$ cat src/rtl/baccarat_pkg.sv
// Shared types and constants for the baccarat deal sequencer.
package baccarat_pkg;

  typedef enum logic [3:0] {
    S_RST, S_P1, S_D1, S_P2, S_D2, S_EVAL_P, S_P3, S_EVAL_D, S_D3, S_SCORE, S_DONE
  } state_e;

  localparam logic [3:0] NATURAL_MIN     = 4'd8;
  localparam logic [3:0] PLAYER_DRAW_MAX = 4'd5;

  // Face cards, tens and illegal codes all count as zero.
  function automatic logic [3:0] card_value(input logic [3:0] code);
    return (code >= 4'd1 && code <= 4'd9) ? code : 4'd0;
  endfunction

endpackage

$ cat src/rtl/dealer_draw_rule.sv
// Dealer third-card table: does the banker draw given its two-card score and
// the value of the player's third card.
module dealer_draw_rule (
  input  logic [3:0] dscore,
  input  logic [3:0] v,
  output logic       draw
);

  always_comb begin
    draw = 1'b0;
    case (dscore)
      4'd0, 4'd1, 4'd2: draw = 1'b1;
      4'd3:             draw = (v != 4'd8);
      4'd4:             draw = (v >= 4'd2) && (v <= 4'd7);
      4'd5:             draw = (v >= 4'd4) && (v <= 4'd7);
      4'd6:             draw = (v >= 4'd6) && (v <= 4'd7);
      default:          draw = 1'b0;
    endcase
  end

endmodule

$ cat src/rtl/deal_sequencer.sv
// Baccarat deal sequencer: steps the datapath through card loads, applies the
// third-card rules and latches the result lights.
module deal_sequencer
  import baccarat_pkg::*;
(
  input  logic       slow_clock,
  input  logic       resetb,
  input  logic [3:0] pscore,
  input  logic [3:0] dscore,
  input  logic [3:0] pcard3,
  output logic       load_pcard1,
  output logic       load_pcard2,
  output logic       load_pcard3,
  output logic       load_dcard1,
  output logic       load_dcard2,
  output logic       load_dcard3,
  output logic       player_win_light,
  output logic       dealer_win_light
);

  state_e     state_q, state_d;
  logic       pwin_q, pwin_d;
  logic       dwin_q, dwin_d;
  logic [3:0] v;
  logic       dealer_draw;
  logic       natural;

  assign v       = card_value(pcard3);
  assign natural = (pscore >= NATURAL_MIN) || (dscore >= NATURAL_MIN);

  dealer_draw_rule u_rule (
    .dscore (dscore),
    .v      (v),
    .draw   (dealer_draw)
  );

  always_ff @(posedge slow_clock or negedge resetb) begin
    if (!resetb) begin
      state_q <= S_RST;
      pwin_q  <= 1'b0;
      dwin_q  <= 1'b0;
    end else begin
      state_q <= state_d;
      pwin_q  <= pwin_d;
      dwin_q  <= dwin_d;
    end
  end

  always_comb begin
    state_d = state_q;
    pwin_d  = pwin_q;
    dwin_d  = dwin_q;
    case (state_q)
      S_RST:    state_d = S_P1;
      S_P1:     state_d = S_D1;
      S_D1:     state_d = S_P2;
      S_P2:     state_d = S_D2;
      S_D2:     state_d = S_EVAL_P;
      S_EVAL_P: begin
        if (natural)                       state_d = S_SCORE;
        else if (pscore <= PLAYER_DRAW_MAX) state_d = S_P3;
        else if (dscore <= PLAYER_DRAW_MAX) state_d = S_D3;
        else                               state_d = S_SCORE;
      end
      S_P3:     state_d = S_EVAL_D;
      S_EVAL_D: state_d = dealer_draw ? S_D3 : S_SCORE;
      S_D3:     state_d = S_SCORE;
      S_SCORE: begin
        state_d = S_DONE;
        pwin_d  = (pscore >= dscore);
        dwin_d  = (dscore >= pscore);
      end
      S_DONE:   state_d = S_DONE;
      default:  state_d = S_RST;
    endcase
  end

  // Loads are a pure decode of the current state.
  always_comb begin
    load_pcard1 = 1'b0;
    load_pcard2 = 1'b0;
    load_pcard3 = 1'b0;
    load_dcard1 = 1'b0;
    load_dcard2 = 1'b0;
    load_dcard3 = 1'b0;
    case (state_q)
      S_P1:    load_pcard1 = 1'b1;
      S_D1:    load_dcard1 = 1'b1;
      S_P2:    load_pcard2 = 1'b1;
      S_D2:    load_dcard2 = 1'b1;
      S_P3:    load_pcard3 = 1'b1;
      S_D3:    load_dcard3 = 1'b1;
      default: ;
    endcase
  end

  assign player_win_light = pwin_q;
  assign dealer_win_light = dwin_q;

endmodule

$ cat config.mk
export PLATFORM = ihp-sg13g2
export DESIGN_NAME = deal_sequencer
export DESIGN_NICKNAME = d
export VERILOG_FILES = /design/src/rtl/baccarat_pkg.sv /design/src/rtl/dealer_draw_rule.sv /design/src/rtl/deal_sequencer.sv
export SDC_FILE = /design/constraint.sdc
export NUM_CORES = 1
export LEC_CHECK = 0
export BUFFER_PORTS_ARGS = -buffer_cell sg13g2_buf_4
export CORE_AREA = 22 22 85 88
export CTS_BUF_LIST = sg13g2_buf_8 sg13g2_buf_16
export DETAILED_ROUTE_END_ITERATION = 8
export DIE_AREA = 0 0 107 110
export PLACE_DENSITY = 0.46
export SYNTH_ARGS = -nofsm -noshare
export SYNTH_HDL_FRONTEND = slang
export SYNTH_SLANG_ARGS = --single-unit
$ cat constraint.sdc
create_clock -name slow_clock -period 0.9 [get_ports slow_clock]
set_input_delay 0.09 -clock slow_clock [delete_from_list [all_inputs] [get_ports slow_clock]]
set_output_delay 0.09 -clock slow_clock [all_outputs]
set_load 0.005 [all_outputs]
==> impl_metrics.sql, run 1 <==
INSERT INTO impl_metrics (metric_group, metric, value, unit) VALUES
('run_status', 'outcome', 'finished, final reports clean', ''),
('floorplan', 'dieHeight', '110', 'µm'),
('timing', 'worst_hold_slack', '176', 'ps'),
('job', 'maxCapViolations', '0', ''),
('synth', 'syn_avg_cell_area', '13.6', 'µm²'),
('placed_design', 'number_of_port_buffers', '21', ''),
('timing', 'timing.max_slew.rel_slack', '0.927', ''),
('global_route', 'overflow', '0', ''),
('synth', 'synth_nets', '82', ''),
('clock_tree', 'clkTransAtPathRegs', '20', 'ps'),
('final_layout', 'final_common_cell', 'sg13g2_buf_4', ''),
('setup_path', 'timing.setup.critical_path_class', 'flip-flop to primary output', ''),
('timing', 'setup_viol_count_final', '0', ''),
('detailed_routing', 'route.detailed.vias_per_inst', '5.50', ''),
('clock_tree', 'cts_htree_levels', '1', ''),
('timing', 'max_freq', '1210', 'MHz'),
('setup_path', 'crit-reg2reg-launch', 'state_q[2]', ''),
('placed_design', 'dp_hpwl', '1.86', 'mm'),
('setup_path', 'critical-path-slowest-cell', 'sg13g2_dfrbpq_2', ''),
('timing', 'totalNegativeSetupSlack', '0', 'ps'),
('power_and_ir_drop', 'power.static_leakage', '175', 'nW'),
('global_route', 'grt_util_all_layers', '0.0281', ''),
('timing', 'finalCriticalPeriod', '829', 'ps'),
('setup_path', 'critPathArrivalTime', '740', 'ps'),
('clock_tree', 'numClockSinks', '6', ''),
('detailed_routing', 'drc', '0', ''),
('final_layout', 'layout_common_cells', 'sg13g2_buf_4, sg13g2_nor3_1, sg13g2_buf_1', ''),
('detailed_routing', 'drt_first_iter_violations', '17', ''),
('synth', 'synth.ff_latch_count', '6', ''),
('detailed_routing', 'detailedRoute.firstPassIterationCount', '4', ''),
('clock_tree', 'tritoncts.num_buffers', '3', ''),
('timing', 'clock-skew-final', '0.237', 'ps'),
('global_route', 'use_metal3', '0.0455', ''),
('setup_path', 'cp-startpoint', 'state_q[2]', ''),
('final_layout', 'insertedDiodeCount', '0', ''),
('clock_tree', 'cts_tree', 'built', ''),
('timing', 'period_share', '0.921', ''),
('global_route', 'initial_antenna_violation_count', '0', ''),
('setup_path', 'timing.critical_path.from_type', 'flip-flop', ''),
('detailed_routing', 'drt-wirelength-per-cell', '21.7', 'µm'),
('placed_design', 'pre_cts_ws', '49.6', 'ps'),
('detailed_routing', 'detailroute.via_count', '550', ''),
('floorplan', 'start_util', '0.229', ''),
('setup_path', 'timing.critical_path.fanout_max', '5', ''),
('global_route', 'grt_pass1_vias', '575', ''),
('floorplan', 'die-area', '0.0118', 'mm²'),
('synth', 'syn-instance-count', '68', ''),
('timing', 'fanout_violations', '0', ''),
('setup_path', 'crit_path_end_kind', 'primary output', ''),
('global_route', 'grt_use_metal4', '0', ''),
('synth', 'ys_top_cells_by_area', 'sg13g2_dfrbpq_1, sg13g2_nor3_1, sg13g2_nand2b_1', ''),
('timing', 'layout_setup_ws', '70.9', 'ps'),
('final_layout', 'layout.cells.non_filler', '100', ''),
('floorplan', 'boundaryPins', '22', ''),
('setup_path', 'timing.critical_path.required', '810', 'ps'),
('floorplan', 'core_region_area', '0.00404', 'mm²'),
('placed_design', 'gpl.final_weighted_congestion', '0.486', ''),
('timing', 'report.final.hold_viol_count', '0', ''),
('global_route', 'most_utilized_layer_in_the_global_route_result', 'Metal2', ''),
('synth', 'synth.lib_cells_used.distinct', '21', ''),
('final_layout', 'drive_gt1_frac', '0.320', ''),
('synth', 'ys_warn_count', '1', ''),
('clock_tree', 'clk_latency', '120', 'ps'),
('power_and_ir_drop', 'report.power.total', '1.58', 'mW'),
('power_and_ir_drop', 'cellPowerDensity', '1190', 'mW/mm²'),
('global_route', 'grt_first_pass_wirelength', '3.57', 'mm'),
('timing', 'timing.final.max_slew_violations', '0', ''),
('global_route', 'grt_max_degree', '9', ''),
('clock_tree', 'max-clock-path-buffers', '2', ''),
('final_layout', 'nets', '116', ''),
('floorplan', 'num_rows', '17', '');
[area by class of cell]
cell class	instances	area (µm²)	area share
multi-input combinational	56	561	0.421
timing repair buffer	31	381	0.286
sequential	6	298	0.223
inverter	4	21.8	0.0163
clock buffer	3	70.8	0.0531
[routing by layer]
| layer | wire length (µm) | vias to the layer above |
|---|---|---|
| Metal2 | 1250 | 244 |
| Metal5 | 0 | - |
| Metal1 | - | 306 |
| Metal3 | 918 | 0 |
| Metal4 | 0 | 0 |
[critical path: cells and delay by family, from the launching register on]
kind                   cells  cell delay [ps]
buffers and inverters      3              310
flip-flops                 1              170
AND/OR/NAND/NOR            1              130
[cell usage after synthesis, drive strengths merged]
cell type / number
a221oi: 3
nor2: 6
nand2: 4
inv: 4
a22oi: 1
or2: 2
a21oi: 3
nor4: 1
nor2b: 3
or3: 1
nor3: 10
nand2b: 9
nand3b: 2
xor2: 2
dfrbpq: 6
o21ai: 7
a21o: 2
buf: 2
[through the flow]
stage / area [µm²] / util
2_1_floorplan: 924 / -
3_3_place_gp: 1220 / 0.301
3_5_place_dp: 1220 / 0.301
4_1_cts: 1290 / 0.319
5_1_grt: 1330 / 0.330
6_report: 1330 / 0.330
[cells by family after synthesis]
kind of cell | after synthesis | share of synthesized area
simple gates | 38 | 0.383
buf+inv | 6 | 0.0825
compound gates | 16 | 0.185
xor+xnor | 2 | 0.0314
flops | 6 | 0.318
[power breakdown]
group / switching (mW) / internal (mW)
registers: 0.0470 / 0.543
logic: 0.300 / 0.364
clock network: 0.0825 / 0.244
[registers in the layout (all words and copies together), names as in the netlist]
| register | flops |
|---|---|
| state_q | 4 |
| player_win_light | 1 |
| dealer_win_light | 1 |
[worst paths after layout]
| kind | to | slack [ps] | cells past startpoint |
|---|---|---|---|
| worst min register to register | state_q[1] | 310 | 1 |
| worst max register to register | dealer_win_light | 100 | 5 |
| worst min-delay path | state_q[0] | 180 | 1 |
| min in group slow_clock | state_q[0] | 220 | 3 |
| max in group asynchronous | state_q[3] | 700 | 1 |
| worst max-delay path | load_pcard1 | 70 | 4 |
[what timing repair did]
item | CTS | global route
endpoints found under the setup margin | 1 | 3
resized for setup | 1 | 4
pin swaps | 0 | 3
setup buffers | 0 | 4
hold buffers | 0 | 0
Power figures use the tool's default switching activity.
==> run 2: changes to the inputs <==
Settings changed: BUFFER_PORTS_ARGS -buffer_cell sg13g2_buf_4 to -buffer_cell sg13g2_buf_1.
==> impl_metrics.sql, run 2 (synthesis gave the netlist of run 1 again) <==
INSERT INTO impl_metrics (metric_group, metric, value, unit) VALUES
('floorplan', 'start_util', '0.229', ''),
('floorplan', 'dieHeight', '110', 'µm'),
('power_and_ir_drop', 'cellPowerDensity', '1250', 'mW/mm²'),
('detailed_routing', 'routed_length_on_metal3', '790', 'µm'),
('placed_design', 'pre_cts_ws', '47.8', 'ps'),
('global_route', 'grt_util_all_layers', '0.0263', ''),
('global_route', 'grt_max_degree', '9', ''),
('detailed_routing', 'drc', '0', ''),
('floorplan', 'die-area', '0.0118', 'mm²'),
('detailed_routing', 'route.detailed.vias_per_inst', '5.42', ''),
('timing', 'setup_viol_count_final', '0', ''),
('clock_tree', 'numClockSinks', '6', ''),
('global_route', 'initial_antenna_violation_count', '0', ''),
('setup_path', 'timing.critical_path.required', '910', 'ps'),
('final_layout', 'postLayoutCoreUtil', '0.280', ''),
('timing', 'report.final.hold_viol_count', '0', ''),
('power_and_ir_drop', 'switching_share', '0.278', ''),
('power_and_ir_drop', 'power.static_leakage', '183', 'nW'),
('timing', 'layout_setup_ws', '62.6', 'ps'),
('placed_design', 'dp_hpwl', '1.77', 'mm'),
('global_route', 'grt_pass1_vias', '561', ''),
('detailed_routing', 'totalWireLength', '2.03', 'mm'),
('setup_path', 'cp-startpoint', 'state_q[1]', ''),
('power_and_ir_drop', 'p_switching', '0.394', 'mW'),
('final_layout', 'nets', '111', ''),
('clock_tree', 'max-clock-path-buffers', '2', ''),
('clock_tree', 'cts_tree', 'built', ''),
('timing', 'period_share', '0.930', ''),
('setup_path', 'critical_path.cell_chain', 'nand2b_2, nor2_2, nand2b_1, a21oi_1, or2_1', ''),
('setup_path', 'critical-path-slowest-cell', 'sg13g2_dfrbpq_1', ''),
('detailed_routing', 'drt_first_iter_violations', '26', ''),
('detailed_routing', 'detailroute.via_count', '515', ''),
('clock_tree', 'cts_setup_buffers', '0', ''),
('final_layout', 'largest_register_ff_count', '4', ''),
('placed_design', 'number_of_port_buffers', '21', ''),
('setup_path', 'critPathArrivalTime', '840', 'ps'),
('timing', 'fanout_violations', '0', ''),
('setup_path', 'crit-reg2reg-launch', 'state_q[1]', ''),
('detailed_routing', 'routed-wl-metal4', '5', 'µm'),
('power_and_ir_drop', 'power.share.sequential', '0.416', ''),
('timing', 'rsz0062_at_grt', 'false', ''),
('timing', 'timing.max_slew.rel_slack', '0.914', ''),
('final_layout', 'layout_common_cells', 'sg13g2_buf_1, sg13g2_nor3_1, sg13g2_nand2b_1, sg13g2_o21ai_1, sg13g2_dfrbpq_1', ''),
('setup_path', 'register_to_register_setup_slack', '60', 'ps'),
('final_layout', 'syn2layout_area_growth', '22.6', '%'),
('setup_path', 'worst_path_dominant_cell_family', 'simple AND/OR/NAND/NOR gates', ''),
('clock_tree', 'clk_latency', '120', 'ps'),
('final_layout', 'final-seq-area', '294', 'µm²'),
('floorplan', 'die_w', '107', 'µm'),
('min_path', 'hp-class', 'primary input to asynchronous set/reset pin', ''),
('setup_path', 'timing.critical_path.fanout_max', '5', ''),
('setup_path', 'worstPathBufferInverterCount', '0', ''),
('setup_path', 'timing.critical_path.from_type', 'flip-flop', ''),
('power_and_ir_drop', 'share_clk_of_total_power', '0.228', ''),
('timing', 'timing.final.max_slew_violations', '0', ''),
('detailed_routing', 'detailedRoute.firstPassIterationCount', '4', ''),
('power_and_ir_drop', 'p_int', '1.02', 'mW'),
('clock_tree', 'tritoncts.num_buffers', '3', ''),
('detailed_routing', 'routedLengthmetal2', '1.23', 'mm'),
('floorplan', 'boundaryPins', '22', ''),
('setup_path', 'timing.setup.critical_path_class', 'flip-flop to flip-flop', ''),
('floorplan', 'floorplan.tapcells', '0', ''),
('timing', 'clock-skew-final', '0.373', 'ps'),
('clock_tree', 'cts_htree_levels', '1', ''),
('timing', 'max_freq', '1190', 'MHz'),
('floorplan', 'core_region_area', '0.00404', 'mm²'),
('run_status', 'outcome', 'finished, final reports clean', ''),
('final_layout', 'final_common_cell', 'sg13g2_buf_1', ''),
('floorplan', 'num_rows', '17', ''),
('final_layout', 'multi_input_comb_area', '553', 'µm²'),
('placed_design', 'gpl.final_weighted_congestion', '0.485', ''),
('timing', 'worst-slew-pin-transition', '214', 'ps'),
('final_layout', 'num-fill-cells', '296', ''),
('power_and_ir_drop', 'peakVddDrop', '5.72', 'mV'),
('final_layout', 'biggest_register', 'state_q', ''),
('detailed_routing', 'drt-wirelength-per-cell', '21.3', 'µm'),
('clock_tree', 'root_buffer', 'sg13g2_buf_8', ''),
('clock_tree', 'clkTransAtPathRegs', '20', 'ps'),
('timing', 'totalNegativeSetupSlack', '0', 'ps'),
('setup_path', 'crit_path_end_kind', 'flip-flop', ''),
('final_layout', 'insertedDiodeCount', '0', ''),
('setup_path', 'cpPeakStageDelay', '200', 'ps'),
('power_and_ir_drop', 'comb_power_share', '0.356', ''),
('final_layout', 'drive_gt1_frac', '0.0842', ''),
('detailed_routing', 'drtAntennaViolNets', '0', ''),
('job', 'maxCapViolations', '0', ''),
('timing', 'finalCriticalPeriod', '837', 'ps'),
('global_route', 'overflow', '0', ''),
('global_route', 'grt_first_pass_wirelength', '3.30', 'mm');
run 2: changes by cell type in the layout (fill, tap and decap cells not counted), sizes merged:
cell	before	now
buf	34	29
run 2: layout make-up:
class | instances | area share
Multi-Input combinational cell | 56 | 0.489
Sequential cell | 6 | 0.260
Timing Repair Buffer | 26 | 0.170
Clock buffer | 3 | 0.0625
Inverter | 4 | 0.0192
run 2: power by group through the flow:
stage / Clock [mW] / Sequential [mW] / Combinational (mW)
4_1_cts: 0.327 / 0.592 / 0.513
6_report: 0.322 / 0.589 / 0.504
2_1_floorplan: 0 / 0.602 / 0.407
3_5_place_dp: 0 / 0.593 / 0.510
3_3_place_gp: 0 / 0.594 / 0.509
5_1_grt: 0.339 / 0.601 / 0.571
run 2: path summary, 6_finish.rpt:
kind,cells after the start,to
setup reg to reg,5,dealer_win_light
hold / removal,1,player_win_light
max in group asynchronous,1,state_q[2]
setup / recovery,5,dealer_win_light
hold reg to reg,2,player_win_light
min in group slow_clock,4,state_q[0]
run 2: routing by layer:
metal	vias up	global-route usage	part of all wire
Metal5	-	0	0
Metal4	0	0	0.0025
Metal3	3	0.0357	0.39
Metal2	212	0.0739	0.61
Metal1	300	-	-
run 2: what timing repair did:
| item | in CTS | in global routing |
|---|---|---|
| hold buffers | 0 | 0 |
| setup endpoints to repair | 0 | 1 |
| resized for setup | 0 | 1 |
run 2: worst reg2reg max path: cells and delay by family, from the launching register on:
| family | cells | stage delay [ps] |
|---|---|---|
| AOI/OAI and AO/OA | 1 | 100 |
| DFF | 1 | 200 |
| and+or+nand+nor | 4 | 440 |
run 2: metrics by stage:
stage / hold WS [ps] / area (µm²) / power, mW / std cells
after floorplan: 187 / 924 / 1.01 / 68
after global placement: 330 / 1060 / 1.10 / 92
after detailed placement: 330 / 1060 / 1.10 / 92
after CTS: 274 / 1130 / 1.43 / 95
after global routing: 289 / 1130 / 1.51 / 95
final: 268 / 1130 / 1.41 / 95
==> run 3: changes to the inputs <==
Settings changed: PLACE_DENSITY 0.46 to default, PLACE_DENSITY_LB_ADDON from default to 0.15.
==> impl_metrics.sql, run 3 (synthesis gave the netlist of run 1 again) <==
INSERT INTO impl_metrics (metric_group, metric, value, unit) VALUES
('final_layout', 'final-seq-area', '294', 'µm²'),
('floorplan', 'dieHeight', '110', 'µm'),
('setup_path', 'worst_path_dominant_cell_family', 'buffers and inverters', ''),
('setup_path', 'critical_path.cell_chain', 'buf_2, inv_1, nand2_1, nor3_1, buf_1', ''),
('clock_tree', 'tritoncts.num_buffers', '3', ''),
('timing', 'setup_viol_count_final', '0', ''),
('power_and_ir_drop', 'switching_share', '0.281', ''),
('timing', 'worst_hold_slack', '281', 'ps'),
('detailed_routing', 'detailedRoute.firstPassIterationCount', '4', ''),
('setup_path', 'timing.critical_path.fanout_max', '6', ''),
('final_layout', 'insertedDiodeCount', '0', ''),
('final_layout', 'nets', '113', ''),
('detailed_routing', 'totalWireLength', '2.14', 'mm'),
('run_status', 'outcome', 'finished, final reports clean', ''),
('global_route', 'grt_first_pass_wirelength', '3.27', 'mm'),
('power_and_ir_drop', 'p_switching', '0.405', 'mW'),
('timing', 'fanout_violations', '0', ''),
('timing', 'timing.max_slew.rel_slack', '0.922', ''),
('clock_tree', 'post_cts_resize_count', '0', ''),
('timing', 'timing.final.max_slew_violations', '0', ''),
('power_and_ir_drop', 'power.static_leakage', '182', 'nW'),
('clock_tree', 'cts_setup_buffers', '0', ''),
('detailed_routing', 'drt_first_iter_violations', '13', ''),
('setup_path', 'worstReg2RegEnd', 'player_win_light', ''),
('min_path', 'hp-class', 'primary input to asynchronous set/reset pin', ''),
('clock_tree', 'numClockSinks', '6', ''),
('setup_path', 'timing.critical_path.from_type', 'flip-flop', ''),
('power_and_ir_drop', 'power.share.sequential', '0.401', ''),
('final_layout', 'syn2layout_area_growth', '24.6', '%'),
('floorplan', 'floorplan.tapcells', '0', ''),
('setup_path', 'crit_path_end_kind', 'primary output', ''),
('global_route', 'grt_util_all_layers', '0.0263', ''),
('placed_design', 'number_of_port_buffers', '21', ''),
('floorplan', 'core_region_area', '0.00404', 'mm²'),
('power_and_ir_drop', 'peakVddDrop', '2.98', 'mV'),
('timing', 'finalCriticalPeriod', '829', 'ps'),
('floorplan', 'start_util', '0.229', ''),
('detailed_routing', 'drt-wirelength-per-cell', '22.1', 'µm'),
('clock_tree', 'root_buffer', 'sg13g2_buf_8', ''),
('clock_tree', 'clk_latency', '120', 'ps'),
('setup_path', 'cpPeakStageDelay', '180', 'ps'),
('timing', 'period_share', '0.921', ''),
('global_route', 'initial_antenna_violation_count', '0', ''),
('timing', 'max_freq', '1210', 'MHz'),
('power_and_ir_drop', 'comb_power_share', '0.379', ''),
('power_and_ir_drop', 'share_clk_of_total_power', '0.220', ''),
('setup_path', 'timing.critical_path.required', '810', 'ps'),
('setup_path', 'r2r_cells', '5', ''),
('clock_tree', 'hold_buffers', '0', ''),
('global_route', 'grt_pass1_vias', '522', ''),
('detailed_routing', 'drtAntennaViolNets', '0', ''),
('setup_path', 'critPathArrivalTime', '740', 'ps'),
('timing', 'rsz0062_at_grt', 'false', ''),
('floorplan', 'num_rows', '17', ''),
('setup_path', 'critical-path-slowest-cell', 'sg13g2_dfrbpq_1', ''),
('power_and_ir_drop', 'report.power.total', '1.44', 'mW'),
('clock_tree', 'max-clock-path-buffers', '2', ''),
('timing', 'totalNegativeSetupSlack', '0', 'ps'),
('final_layout', 'largest_register_ff_count', '4', ''),
('clock_tree', 'cts_htree_levels', '1', ''),
('power_and_ir_drop', 'cellPowerDensity', '1250', 'mW/mm²'),
('global_route', 'grt_max_degree', '8', ''),
('floorplan', 'boundaryPins', '22', ''),
('detailed_routing', 'route.detailed.vias_per_inst', '5.28', ''),
('final_layout', 'final_common_cell', 'sg13g2_buf_1', ''),
('job', 'maxCapViolations', '0', ''),
('detailed_routing', 'detailroute.via_count', '512', ''),
('setup_path', 'worstPathBufferInverterCount', '3', ''),
('global_route', 'overflow', '0', ''),
('placed_design', 'gpl.final_weighted_congestion', '0.474', ''),
('final_layout', 'biggest_register', 'state_q', ''),
('timing', 'worst-slew-pin-transition', '197', 'ps'),
('floorplan', 'die_w', '107', 'µm'),
('clock_tree', 'clkTransAtPathRegs', '20', 'ps'),
('timing', 'clock-skew-final', '0.122', 'ps'),
('final_layout', 'num-fill-cells', '298', ''),
('power_and_ir_drop', 'p_int', '1.03', 'mW'),
('setup_path', 'timing.setup.critical_path_class', 'flip-flop to primary output', ''),
('final_layout', 'multi_input_comb_area', '557', 'µm²'),
('clock_tree', 'cts_tree', 'built', ''),
('placed_design', 'dp_hpwl', '1.85', 'mm'),
('setup_path', 'crit-reg2reg-launch', 'state_q[2]', ''),
('detailed_routing', 'drc', '0', ''),
('floorplan', 'die-area', '0.0118', 'mm²'),
('final_layout', 'drive_gt1_frac', '0.0928', ''),
('setup_path', 'register_to_register_setup_slack', '80', 'ps'),
('timing', 'report.final.hold_viol_count', '0', ''),
('final_layout', 'layout_common_cells', 'sg13g2_buf_1, sg13g2_nor3_1, sg13g2_nand2b_1, sg13g2_o21ai_1, sg13g2_dfrbpq_1', '');
-- run 3: cell types whose count changed in the layout (fill, tap and decap cells not counted) --
cell            change
sg13g2_nand2_1      -1
sg13g2_buf_1        +2
sg13g2_nand2_2      +1
-- run 3: area by class of cell --
class	count	share of cell area
repair buffers	28	0.180
multi-input cells	56	0.484
inverters	4	0.0189
flip-flops and latches	6	0.256
clock buffers	3	0.0615
-- run 3: per-layer routing --
layer   track usage  vias up  part of all wire  wire length (µm)
Metal1            -      302                 -                 -
Metal2       0.0743      206              0.61              1310
Metal3       0.0354        4              0.37               795
Metal4            0        0             0.015                32
Metal5            0        -                 0                 0
-- run 3: power groups by stage --
stage / combinational, mW / sequential, mW / clock (mW)
2_1_floorplan: 0.407 / 0.602 / 0
3_3_place_gp: 0.540 / 0.578 / 0
3_5_place_dp: 0.540 / 0.579 / 0
4_1_cts: 0.542 / 0.577 / 0.324
5_1_grt: 0.618 / 0.588 / 0.332
6_report: 0.545 / 0.577 / 0.317
-- run 3: worst register-to-register path, stage delays in order, from the launching register on --
cell             delay [ps]
sg13g2_dfrbpq_1         180
sg13g2_nand2b_2         130
sg13g2_nor2_2           110
sg13g2_nand2b_1          90
sg13g2_nor3_1           120
sg13g2_nor3_1            60
-- run 3: worst max path at each step --
stage,startpoint,endpoint,slack (ps),cells past startpoint
floorplan,state_q[1],player_win_light,70,6
global placement,dscore[0],player_win_light,40,6
detailed placement,dscore[0],player_win_light,40,6
CTS,state_q[0],load_dcard1,40,5
global route,state_q[2],player_win_light,6,5
finish,state_q[0],load_dcard1,70,5
-- run 3: stage by stage --
stage	cells	setup WS, ps	utilization	area (µm²)
finish	97	70.7	0.285	1150
global route	97	6.49	0.285	1150
CTS	97	43.1	0.283	1140
detailed placement	94	44.1	0.265	1070
global placement	94	40.3	0.265	1070
floorplan	68	68.8	-	924
